--- src/rtl/control_sequencer.sv ---
// Instruction sequencer: IDLE -> FETCH -> DECODE -> EXEC (EXEC_CYCLES) -> WB, plus a sticky HALT.
// Optional build macro CTRL_SEQ_WAIT_EN makes FETCH wait for fetch_ack.
module control_sequencer #(
   parameter int RD_W        = 2,
   parameter int EXEC_CYCLES = 1
) (
   input  logic                   clk,
   input  logic                   rst,
   input  logic                   en_in,
   input  logic                   fetch_ack,
   input  logic                   zero,
   input  logic [3:0]             opcode,
   input  logic [RD_W-1:0]        rd,
   output logic                   en_fetch_pulse,
   output logic                   en_group_pulse,
   output logic                   en_pc_pulse,
   output logic [1:0]             pc_ctrl,
   output logic [(2**RD_W)-1:0]   reg_en,
   output logic                   alu_in_sel,
   output logic [2:0]             alu_func,
   output logic                   halted
);

   localparam int         NREG      = 2**RD_W;
   localparam logic [3:0] EXEC_LOAD = 4'(EXEC_CYCLES - 1);
   localparam logic [3:0] OP_JMP    = 4'b1000;
   localparam logic [3:0] OP_JZ     = 4'b1001;
   localparam logic [3:0] OP_HALT   = 4'b1010;

   typedef enum logic [2:0] {
      S_IDLE, S_FETCH, S_DECODE, S_EXEC, S_WB, S_HALT
   } state_e;

   state_e            state_q, state_d;
   logic [3:0]        cnt_q, cnt_d;
   logic [3:0]        opcode_q, opcode_d;
   logic [RD_W-1:0]   rd_q, rd_d;
   logic              fetch_held_q, fetch_held_d;
   logic              fetch_done;

`ifdef CTRL_SEQ_WAIT_EN
   assign fetch_done = fetch_ack;
`else
   logic unused_fetch_ack;
   assign unused_fetch_ack = fetch_ack;
   assign fetch_done       = 1'b1;
`endif

   // NOTE: sequential state uses non-blocking assignments only, so every register
   // samples the pre-edge value of its neighbours regardless of statement order.
   always_ff @(posedge clk) begin
      if (rst) begin
         state_q      <= S_IDLE;
         cnt_q        <= '0;
         opcode_q     <= '0;
         rd_q         <= '0;
         fetch_held_q <= 1'b0;
      end else begin
         state_q      <= state_d;
         cnt_q        <= cnt_d;
         opcode_q     <= opcode_d;
         rd_q         <= rd_d;
         fetch_held_q <= fetch_held_d;
      end
   end

   // NOTE: every combinational output is given a default first, so no path can infer a latch.
   always_comb begin
      state_d  = state_q;
      cnt_d    = cnt_q;
      opcode_d = opcode_q;
      rd_d     = rd_q;
      unique case (state_q)
         S_IDLE:   if (en_in) state_d = S_FETCH;
         S_FETCH:  if (fetch_done) state_d = S_DECODE;
         S_DECODE: begin
            opcode_d = opcode;
            rd_d     = rd;
            cnt_d    = EXEC_LOAD;
            state_d  = S_EXEC;
         end
         S_EXEC: begin
            if (cnt_q == '0) state_d = S_WB;
            else             cnt_d   = cnt_q - 4'd1;
         end
         S_WB: begin
            if (opcode_q == OP_HALT) state_d = S_HALT;
            else if (en_in)          state_d = S_FETCH;
            else                     state_d = S_IDLE;
         end
         S_HALT:   state_d = S_HALT;
         default:  state_d = S_IDLE;
      endcase
      // Remembers that the fetch strobe has already fired while FETCH is held.
      fetch_held_d = (state_q == S_FETCH) && (state_d == S_FETCH);
   end

   function automatic logic [3:0] alu_decode(input logic [3:0] op);
      logic [3:0] r;
      r = 4'b0000;
      if (op >= 4'd1 && op <= 4'd6) r = {1'b0, op[2:0]};
      else if (op == 4'd7)          r = 4'b1000;
      return r;
   endfunction

   always_comb begin
      en_fetch_pulse = 1'b0;
      en_group_pulse = 1'b0;
      en_pc_pulse    = 1'b0;
      pc_ctrl        = 2'b00;
      reg_en         = '0;
      alu_in_sel     = 1'b0;
      alu_func       = 3'b000;
      halted         = 1'b0;
      unique case (state_q)
         S_FETCH:  en_fetch_pulse = !fetch_held_q;
         S_DECODE: en_group_pulse = 1'b1;
         S_EXEC:   {alu_in_sel, alu_func} = alu_decode(opcode_q);
         S_WB: begin
            if (opcode_q >= 4'd1 && opcode_q <= 4'd7)
               reg_en = NREG'(1) << rd_q;
            if (opcode_q != OP_HALT) begin
               en_pc_pulse = 1'b1;
               if (opcode_q == OP_JMP || (opcode_q == OP_JZ && zero)) pc_ctrl = 2'b10;
               else                                                   pc_ctrl = 2'b01;
            end
         end
         S_HALT:   halted = 1'b1;
         default:  ;
      endcase
   end

endmodule
--- config.mk ---
export PLATFORM = asap7
export DESIGN_NAME = control_sequencer
export DESIGN_NICKNAME = d
export VERILOG_FILES = /design/src/rtl/control_sequencer.sv
export SDC_FILE = /design/constraint.sdc
export NUM_CORES = 1
export LEC_CHECK = 0
export ABC_AREA = 1
export BUFFER_PORTS_ARGS = -buffer_cell BUFx2_ASAP7_75t_R
export CAP_MARGIN = 15
export CORE_ASPECT_RATIO = 1.25
export CORE_UTILIZATION = 46
export CORNER = BC
export DETAILED_ROUTE_END_ITERATION = 6
export GPL_TIMING_DRIVEN = 1
export PLACE_DENSITY = 0.71
export SLEW_MARGIN = 20
export SYNTH_ARGS = -nofsm -noshare
export SYNTH_HDL_FRONTEND = slang
export SYNTH_SLANG_ARGS = --single-unit
--- constraint.sdc ---
# times in ps, capacitances in fF
create_clock -name clk -period 140 [get_ports clk]
set_input_delay 14 -clock clk [delete_from_list [all_inputs] [get_ports clk]]
set_output_delay 14 -clock clk [all_outputs]
set_load 10 [all_outputs]
==> results.sh, run 1 <==
export IMPL_status="complete, but fails checks"
export IMPL_violations="negative setup slack"
export IMPL_maxSlewViolCount=0
export IMPL_clk_latency_ps=31
export IMPL_grt_max_degree=11
export IMPL_critical_path_max_stage_delay_ps=45
export IMPL_hp_class="in -> reg"
export IMPL_diodes=0
export IMPL_skew_ps=1.73
export IMPL_wl_m4_um=16
export IMPL_worst_pin_slew_ps=62.3
export IMPL_fillers=104
export IMPL_ios=25
export IMPL_ys_seq_elements=13
export IMPL_power_leakage_nw=15.4
export IMPL_ys_async_sr_fraction_pct=0
export IMPL_setup_violations_final=26
export IMPL_cts_tree="done"
export IMPL_synthMostInstantiatedCell="INVx1"
export IMPL_cts_buffers=3
export IMPL_switching_power_mw=0.151
export IMPL_drc=0
export IMPL_nNetsFinal=163
export IMPL_core_area_um2=23.6
export IMPL_criticalPathCategory="reg -> out"
export IMPL_yosys_warnings=1
export IMPL_period_needed_ps=182
export IMPL_yosysSeqAreaShare_pct=33.9
export IMPL_rows=20
export IMPL_netlist_top_cells_count="INVx1, OA21x2, DFFHQNx1"
export IMPL_crit_path_start_kind="flip-flop"
export IMPL_clkSlewWorstSetupHoldPaths_ps=18
export IMPL_grt_pass1_vias=1042
export IMPL_synthCells=94
export IMPL_grt_use_total_pct=7.26
export IMPL_die_y_um=7.51
export IMPL_post_synth_top_area_fraction_pct=33.9
export IMPL_dr_pass1_iters=2
export IMPL_cts_max_path_buffers=2
export IMPL_synth_area_leader_cell="DFFHQNx1"
export IMPL_max_clock_freq_mhz=5510
export IMPL_synth_avg_cell_area_um2=0.119
export IMPL_internal_power_mw=0.295
export IMPL_gp_congestion=0.475
export IMPL_relSlewSlack_pct=80.5
export IMPL_crit_arrival_ps=168
export IMPL_fp_dieW_um=6.41
export IMPL_gr_total_overflow=0
export IMPL_ir_drop_v=0.00950
export IMPL_swShare_pct=33.9
export IMPL_yosys_most_used_dff="DFFHQNx1"
export IMPL_routed_wl_um=280
export IMPL_hold_viol=0
export IMPL_multi_input_area_um2=7.28
export IMPL_start_util_pct=47.3
export IMPL_endpoint_kind="primary output"
export IMPL_wl_per_cell_um=1.47
export IMPL_dp_hpwl_um=194
export IMPL_required_ps=126
export IMPL_post_drt_via_cell_ratio=5.36
export IMPL_cp_slowest_cell="DFFHQNx1"
export IMPL_drt_iter0_markers=2
export IMPL_max_cap_violations=0
export IMPL_path_cells="NAND2x1, OA21x2, AND4x2, BUFx6f"
export IMPL_p_seq_share_pct=38.7
export IMPL_utilization_pct=82.0
export IMPL_final_period_utilization_pct=130
export IMPL_cts_sinks=13
export IMPL_ff_latch_area_um2=3.82
export IMPL_layout_setup_ws_ps=-41.7
export IMPL_placed_cell_area_um2=16.0
export IMPL_highest_layer="M5"
export IMPL_netlist_area_um2=11.2
export IMPL_clkPwrFrac_pct=19.0
export IMPL_ys_top_cells_by_area="DFFHQNx1, OA21x2, AND4x1"
export IMPL_layout_drive_gt1_share_pct=65.6
export IMPL_area_growth_pct=73.3
export IMPL_wl_m2_um=94
export IMPL_p_per_area_nw_per_um2=23000
export IMPL_synth_nets=105
export IMPL_ys_types=17
export IMPL_crit_fanout=7
export IMPL_vias=1024
export IMPL_finalPower_mw=0.446
export IMPL_combPwrFrac_pct=42.2
export IMPL_root_buffer="BUFx2"
export IMPL_die_area_um2=48.2
export IMPL_h_tree_depth=1
export IMPL_port_buffers=23
export IMPL_final_cell_area_um2=19.4
export IMPL_grt_pass1_wl_um=450
export IMPL_ant_nets=0
export IMPL_rsz0062_at_grt="yes"
export IMPL_m3_length_um=156
-- cell families (layout without fill, tap and decap cells) --
group	Yosys count	count (layout)	synth area share, %
compound gates	26	26	24.8
simple gates	37	37	33.6
flops	13	13	33.9
buf+inv	18	75	7.69
-- power by group through the flow --
stage	registers (mW)	clock network, mW	logic, mW
after floorplan	0.179	0	0.0940
after global placement	0.177	0	0.143
after detailed placement	0.178	0	0.145
after CTS	0.172	0.0876	0.174
after global routing	0.173	0.0916	0.195
final	0.173	0.0849	0.189
-- what timing repair did --
item,in CTS,in global routing
endpoints found under the hold margin,3,0
setup buffers,7,5
pin swaps,20,10
resized for setup,56,9
setup endpoints to repair,18,27
hold buffers,1,0
-- stage by stage --
step	instances	hold WS (ps)	TNS, ps	setup slack, ps
2_1_floorplan	94	8.73	-52.1	-6.35
5_1_grt	191	2.27	-786	-47.5
3_5_place_dp	175	26.3	-138	-13.7
6_report	191	2.81	-660	-41.7
4_1_cts	187	1.95	-544	-40.0
3_3_place_gp	175	25.7	-122	-12.2
-- sequential cells by signal, summed over array words and instances, names as in the netlist --
signal,cells
cnt_q,4
opcode_q,4
state_q,3
rd_q,2
-- final timing paths --
kind / endpoint / slack (ps) / cells after the start / from
min reg2reg: cnt_q[0] / 48 / 2 / cnt_q[0]
max: alu_func[1] / -42 / 4 / opcode_q[2]
max reg2reg: cnt_q[1] / -25 / 9 / state_q[2]
min: state_q[2] / 3 / 3 / rst
-- critical path, delay by kind of cell, from the launching register on --
kind,cells,cell delay (ps)
AND/OR/NAND/NOR,2,47
flip-flops,1,45
AO/OA/AOI/OAI,1,26
buffers and inverters,1,16
-- cell type report --
| type | instances | area share [%] |
|---|---|---|
| inverter | 18 | 4.82 |
| clock buffer | 4 | 1.50 |
| sequential | 13 | 19.7 |
| timing repair buffer | 53 | 30.4 |
| multi-input combinational | 63 | 37.5 |
| tap | 40 | 6.02 |
-- routing by layer --
metal	GRT usage [%]	vias to the layer above
M5	3.71	0
M1	-	430
M4	1.64	18
M2	13.5	529
M7	0	-
M6	0	0
M3	16.2	47
-- cell usage in the layout, fill, tap and decap left out, types with 2 or more instances in the layout --
| cell type | n |
|---|---|
| NOR2x1 | 4 |
| AND3x4 | 4 |
| OA21x2 | 14 |
| INVx3 | 3 |
| DFFHQNx1 | 11 |
| AOI21x1 | 6 |
| AND2x2 | 3 |
| NOR2x2 | 3 |
| AO21x1 | 2 |
| BUFx6f | 24 |
| NOR3x1 | 2 |
| BUFx3 | 19 |
| INVx1 | 13 |
| NAND2x1 | 6 |
| BUFx2 | 14 |
| OAI21x1 | 4 |
| AND4x2 | 7 |
| NAND2x2 | 3 |
| DFFHQNx2 | 2 |
| AND4x1 | 2 |
Power figures use the tool's default switching activity.
==> run 2: changes to the inputs <==
--- a/config.mk
+++ b/config.mk
@@ -18,3 +18,4 @@
 export SYNTH_ARGS = -nofsm -noshare
 export SYNTH_HDL_FRONTEND = slang
 export SYNTH_SLANG_ARGS = --single-unit
+export TNS_END_PERCENT = 100
==> constraint.sdc (replaced) <==
# times in ps, capacitances in fF
create_clock -name clk -period 160 [get_ports clk]
set_input_delay 16 -clock clk [delete_from_list [all_inputs] [get_ports clk]]
set_output_delay 16 -clock clk [all_outputs]
set_load 10 [all_outputs]
==> run 2 against run 1 <==
Compared with the run above:
- the run still ends with negative setup slack unresolved
- critical path type unchanged
- routed wire length is 15% lower
- first-iteration DRC count is 100% higher
- register-to-register slack better by 30 ps
- die area unchanged
- global-route usage down 0.72 points
==> results.sh, run 2 (synthesis gave the netlist of run 1 again) <==
export IMPL_wl_m2_um=76
export IMPL_hp_class="in -> reg"
export IMPL_grt_pass1_vias=1016
export IMPL_ff2ff_setup_slack_ps=5
export IMPL_cp_slowest_cell="DFFHQNx1"
export IMPL_port_buffers=23
export IMPL_rsz0062_at_grt="yes"
export IMPL_crit_arrival_ps=163
export IMPL_status="complete, but fails checks"
export IMPL_m3_length_um=136
export IMPL_vias=971
export IMPL_endpoint="alu_func[2]"
export IMPL_h_tree_depth=1
export IMPL_cp_top_family="simple AND/OR/NAND/NOR gates"
export IMPL_clkSlewWorstSetupHoldPaths_ps=18
export IMPL_finalPower_mw=0.357
export IMPL_most_common_layout_cells="BUFx6f, OA21x2, BUFx2, BUFx3, INVx1"
export IMPL_nNetsFinal=150
export IMPL_violations="negative setup slack"
export IMPL_skew_ps=2.11
export IMPL_max_cap_violations=0
export IMPL_diodes=0
export IMPL_cts_tree="done"
export IMPL_path_cells="BUFx3, OR4x1, AND4x2, BUFx6f"
export IMPL_area_growth_pct=55.5
export IMPL_fillers=141
export IMPL_r2r_worst_path_cells=8
export IMPL_root_buffer="BUFx2"
export IMPL_wl_m4_um=11
export IMPL_routed_wl_um=238
export IMPL_drc=0
export IMPL_grt_use_total_pct=6.54
export IMPL_clk_latency_ps=31
export IMPL_dr_pass1_iters=2
export IMPL_ir_drop_v=0.00840
export IMPL_grt_max_degree=11
export IMPL_power_leakage_nw=12.9
export IMPL_dp_hpwl_um=185
export IMPL_rows=20
export IMPL_gr_total_overflow=0
export IMPL_post_drt_via_cell_ratio=5.46
export IMPL_wl_per_cell_um=1.34
export IMPL_core_area_um2=23.6
export IMPL_drt_iter0_markers=4
export IMPL_p_per_area_nw_per_um2=20600
export IMPL_crit_path_start_kind="flip-flop"
export IMPL_fp_dieW_um=6.41
export IMPL_max_clock_freq_mhz=5570
export IMPL_required_ps=144
export IMPL_worst_pin_slew_ps=59.1
export IMPL_die_area_um2=48.2
export IMPL_relSlewSlack_pct=81.5
export IMPL_cp_startpoint="opcode_q[0]"
export IMPL_criticalPathCategory="reg -> out"
export IMPL_hold_viol=0
export IMPL_crit_fanout=4
export IMPL_layout_setup_ws_ps=-19.5
export IMPL_highest_layer="M5"
export IMPL_gp_congestion=0.470
export IMPL_setup_tns_final_ps=-188
export IMPL_start_util_pct=47.3
export IMPL_cp_num_buf_inv=2
export IMPL_final_common_cell="BUFx6f"
export IMPL_layout_drive_gt1_share_pct=59.4
export IMPL_cts_max_path_buffers=2
export IMPL_top_regs="cnt_q (4), opcode_q (4), state_q (3)"
export IMPL_critical_path_max_stage_delay_ps=44
export IMPL_die_y_um=7.51
export IMPL_cts_buffers=3
export IMPL_period_needed_ps=179
export IMPL_ant_nets=0
export IMPL_ios=25
export IMPL_maxSlewViolCount=0
export IMPL_cts_sinks=13
export IMPL_reg2reg_from="state_q[2]"
export IMPL_r2r_end="cnt_q[1]"
export IMPL_cp_depth=4
export IMPL_final_period_utilization_pct=112
export IMPL_grt_pass1_wl_um=407
export IMPL_setup_violations_final=12
export IMPL_endpoint_kind="primary output"
-- run 2: cell count changes in the layout (fill, tap and decap cells not counted), sizes merged --
cell  before  now
BUF       57   44
-- run 2: area by class of cell --
type	instances	area (um^2)	share of cell area, %
repair buffers	40	4.26	24.5
multi-input cells	63	6.98	40.2
inverters	18	0.889	5.11
well taps	40	1.17	6.71
flip-flops and latches	13	3.81	21.9
clock buffers	4	0.292	1.68
-- run 2: stage by stage --
stage / hold WS, ps / utilization (%) / area (um^2) / worst slack [ps] / std cells
2_1_floorplan: 10.7 / - / 11.3 / 3.48 / 94
3_3_place_gp: 27.6 / 62.5 / 14.8 / 4.55 / 164
3_5_place_dp: 27.9 / 62.5 / 14.8 / 3.08 / 164
4_1_cts: 4.24 / 71.0 / 16.8 / -19.2 / 174
5_1_grt: 3.85 / 73.6 / 17.4 / -26.7 / 178
6_report: 4.78 / 73.6 / 17.4 / -19.5 / 178
-- run 2: routing by layer --
layer / vias to the layer above / track usage (%)
M7: - / 0
M2: 508 / 10.5
M1: 404 / -
M3: 41 / 15.8
M5: 0 / 3.28
M4: 18 / 1.73
M6: 0 / 0
-- run 2: power by group --
part / internal [mW] / switching, mW / leakage (nW)
combinational: 0.0622 / 0.0713 / 10.5
clock: 0.0333 / 0.0410 / 0.174
sequential: 0.140 / 0.0101 / 2.17
-- run 2: how the worst min path moves through the flow --
stage	cells after the start	startpoint	to	slack (ps)
6_report	3	rst	state_q[2]	5
4_1_cts	3	rst	state_q[2]	4
3_5_place_dp	2	rst	state_q[0]	28
5_1_grt	3	rst	cnt_q[2]	4
3_3_place_gp	2	rst	state_q[0]	28
2_1_floorplan	1	rst	cnt_q[2]	11
-- run 2: worst min-delay path: cells and delay by family --
family          cells  cell delay, ps
buf+inv             2              25
compound gates      1               6
-- run 2: repair_timing --
item / CTS / global route
gates resized for setup: 47 / 6
setup buffers: 5 / 4
pin swaps: 7 / 7
setup endpoints to repair: 14 / 15
hold buffers: 1 / 0
hold endpoints to repair: 3 / 0
==> run 3: changes to the inputs <==
--- a/config.mk
+++ b/config.mk
@@ -9,11 +9,11 @@
 export BUFFER_PORTS_ARGS = -buffer_cell BUFx2_ASAP7_75t_R
 export CAP_MARGIN = 15
 export CORE_ASPECT_RATIO = 1.25
-export CORE_UTILIZATION = 46
+export CORE_UTILIZATION = 50
 export CORNER = BC
 export DETAILED_ROUTE_END_ITERATION = 6
 export GPL_TIMING_DRIVEN = 1
-export PLACE_DENSITY = 0.71
+export PLACE_DENSITY = 0.74
 export SLEW_MARGIN = 20
 export SYNTH_ARGS = -nofsm -noshare
 export SYNTH_HDL_FRONTEND = slang
==> constraint.sdc (replaced) <==
# times in ps, capacitances in fF
create_clock -name clk -period 189 [get_ports clk]
set_input_delay 18.9 -clock clk [delete_from_list [all_inputs] [get_ports clk]]
set_output_delay 18.9 -clock clk [all_outputs]
set_load 10 [all_outputs]
==> run 3 against run 2 <==
Compared with the run above:
- the run now ends clean
- cell area decreased by 11%
- die area decreased by 5.8%
- via count decreased by 3.4%
- global-route usage decreased by 0.056 points
- core utilization decreased by 1.3 points
- final cell count decreased by 5.1%
- sequential power decreased by 16%
- combinational power decreased by 28%
- worst hold slack improved by 3.4 ps
- register-to-register slack improved by 34 ps
- first-iteration DRC count increased to 3.0 times the previous value
- critical path type unchanged
- critical endpoint is now en_group_pulse
==> results.sh, run 3 (synthesis gave the netlist of run 1 again) <==
export IMPL_ir_drop_v=0.00603
export IMPL_status="completed"
export IMPL_relSlewSlack_pct=80.8
export IMPL_grt_max_degree=11
export IMPL_area_growth_pct=38.1
export IMPL_endpoint_kind="primary output"
export IMPL_critical_path_max_stage_delay_ps=44
export IMPL_cts_sinks=13
export IMPL_h_tree_depth=1
export IMPL_fp_dieW_um=6.23
export IMPL_top_regs="cnt_q (4), opcode_q (4), state_q (3)"
export IMPL_grt_use_total_pct=6.49
export IMPL_nNetsFinal=143
export IMPL_root_buffer="BUFx2"
export IMPL_most_common_layout_cells="BUFx3, BUFx2, INVx1, OA21x2, DFFHQNx1"
export IMPL_period_needed_ps=184
export IMPL_power_leakage_nw=10.3
export IMPL_rsz0062_at_grt="yes"
export IMPL_final_period_utilization_pct=97.1
export IMPL_ios=25
export IMPL_crit_fanout=8
export IMPL_dp_worst_setup_slack_ps=27.6
export IMPL_path_cells="INVx3, NOR2x2, BUFx3, NAND2x2, INVx2, BUFx3"
export IMPL_setup_violations_final=0
export IMPL_cts_max_path_buffers=2
export IMPL_cts_tree="done"
export IMPL_holdWs_ps=8.21
export IMPL_grt_pass1_vias=924
export IMPL_vias=938
export IMPL_drt_iter0_markers=12
export IMPL_final_common_cell="BUFx3"
export IMPL_layout_drive_gt1_share_pct=49.6
export IMPL_die_area_um2=45.4
export IMPL_maxSlewViolCount=0
export IMPL_diodes=0
export IMPL_worst_pin_slew_ps=61.6
export IMPL_die_y_um=7.29
export IMPL_clkSlewWorstSetupHoldPaths_ps=17
export IMPL_clk_latency_ps=31
export IMPL_cp_num_buf_inv=4
export IMPL_required_ps=170
export IMPL_cp_common_cell="BUFx3"
export IMPL_p_per_area_nw_per_um2=18500
export IMPL_wl_per_cell_um=1.27
export IMPL_cp_slowest_cell="DFFHQNx1"
export IMPL_max_clock_freq_mhz=5450
export IMPL_layout_setup_ws_ps=5.40
export IMPL_skew_ps=1.98
export IMPL_gp_congestion=0.477
export IMPL_gr_total_overflow=0
export IMPL_routed_wl_um=215
export IMPL_crit_arrival_ps=165
export IMPL_post_drt_via_cell_ratio=5.55
export IMPL_hp_class="in -> reg"
export IMPL_hold_viol=0
export IMPL_cts_buffers=3
export IMPL_dp_hpwl_um=182
export IMPL_fillers=134
export IMPL_core_area_um2=21.3
export IMPL_crit_path_start_kind="flip-flop"
export IMPL_cp_top_family="buffers and inverters"
export IMPL_ant_nets=0
export IMPL_start_util_pct=52.4
export IMPL_dr_pass1_iters=3
export IMPL_port_buffers=23
export IMPL_max_cap_violations=0
export IMPL_rows=19
export IMPL_grt_pass1_wl_um=365
export IMPL_criticalPathCategory="reg -> out"
export IMPL_drc=0
run 3: cell count changes in the layout (fill, tap and decap cells not counted), moves of 2 or more:
cell / previous run / this run
AND3x4: 2 / 0
AND4x1: 2 / 9
AND4x2: 7 / 0
BUFx2: 14 / 17
BUFx3: 14 / 18
BUFx6f: 15 / 2
run 3: layer usage:
metal | routed length, um | GRT usage [%]
M7 | 0 | 0
M6 | 0 | 0
M5 | 17 | 3.79
M4 | 16 | 1.89
M3 | 111 | 14.5
M2 | 70 | 11.3
run 3: final cells by class:
class | count | area [um^2] | area share (%)
multi-input cells | 63 | 6.55 | 42.4
flip-flops and latches | 13 | 3.81 | 24.6
repair buffers | 33 | 2.81 | 18.2
well taps | 38 | 1.11 | 7.18
inverters | 18 | 0.875 | 5.67
clock buffers | 4 | 0.292 | 1.89
run 3: through the flow:
step / area, um^2 / std cells / TNS, ps / power (mW) / utilization [%]
2_1_floorplan: 11.2 / 94 / 0 / 0.200 / -
6_report: 15.4 / 169 / 0 / 0.286 / 72.4
4_1_cts: 15.0 / 167 / 0 / 0.284 / 70.5
3_5_place_dp: 14.2 / 158 / 0 / 0.219 / 66.7
5_1_grt: 15.4 / 169 / -2.26 / 0.295 / 72.4
3_3_place_gp: 14.2 / 158 / 0 / 0.218 / 66.7
run 3: final timing paths:
kind | to | slack [ps] | from | cells past startpoint
min reg2reg | cnt_q[0] | 49 | cnt_q[0] | 2
max reg2reg | opcode_q[0] | 39 | state_q[2] | 7
min | cnt_q[2] | 8 | rst | 3
max | en_group_pulse | 5 | state_q[2] | 6
run 3: repair_timing:
| action | CTS | global route |
|---|---|---|
| pin swaps | 0 | 1 |
| endpoints found under the hold margin | 3 | 0 |
| hold buffers | 1 | 0 |
| setup buffers | 4 | 2 |
| resized for setup | 6 | 12 |
| endpoints found under the setup margin | 9 | 11 |
| cloned | 0 | 0 |
run 3: worst min-delay path, delay by kind of cell:
kind            cells  cell delay [ps]
compound gates      1                6
buf+inv             2               26
run 3: power breakdown:
part,total [mW],internal [mW],switching (mW)
registers,0.126,0.118,0.00796
clock network,0.0622,0.0282,0.0341
logic,0.0971,0.0410,0.0562
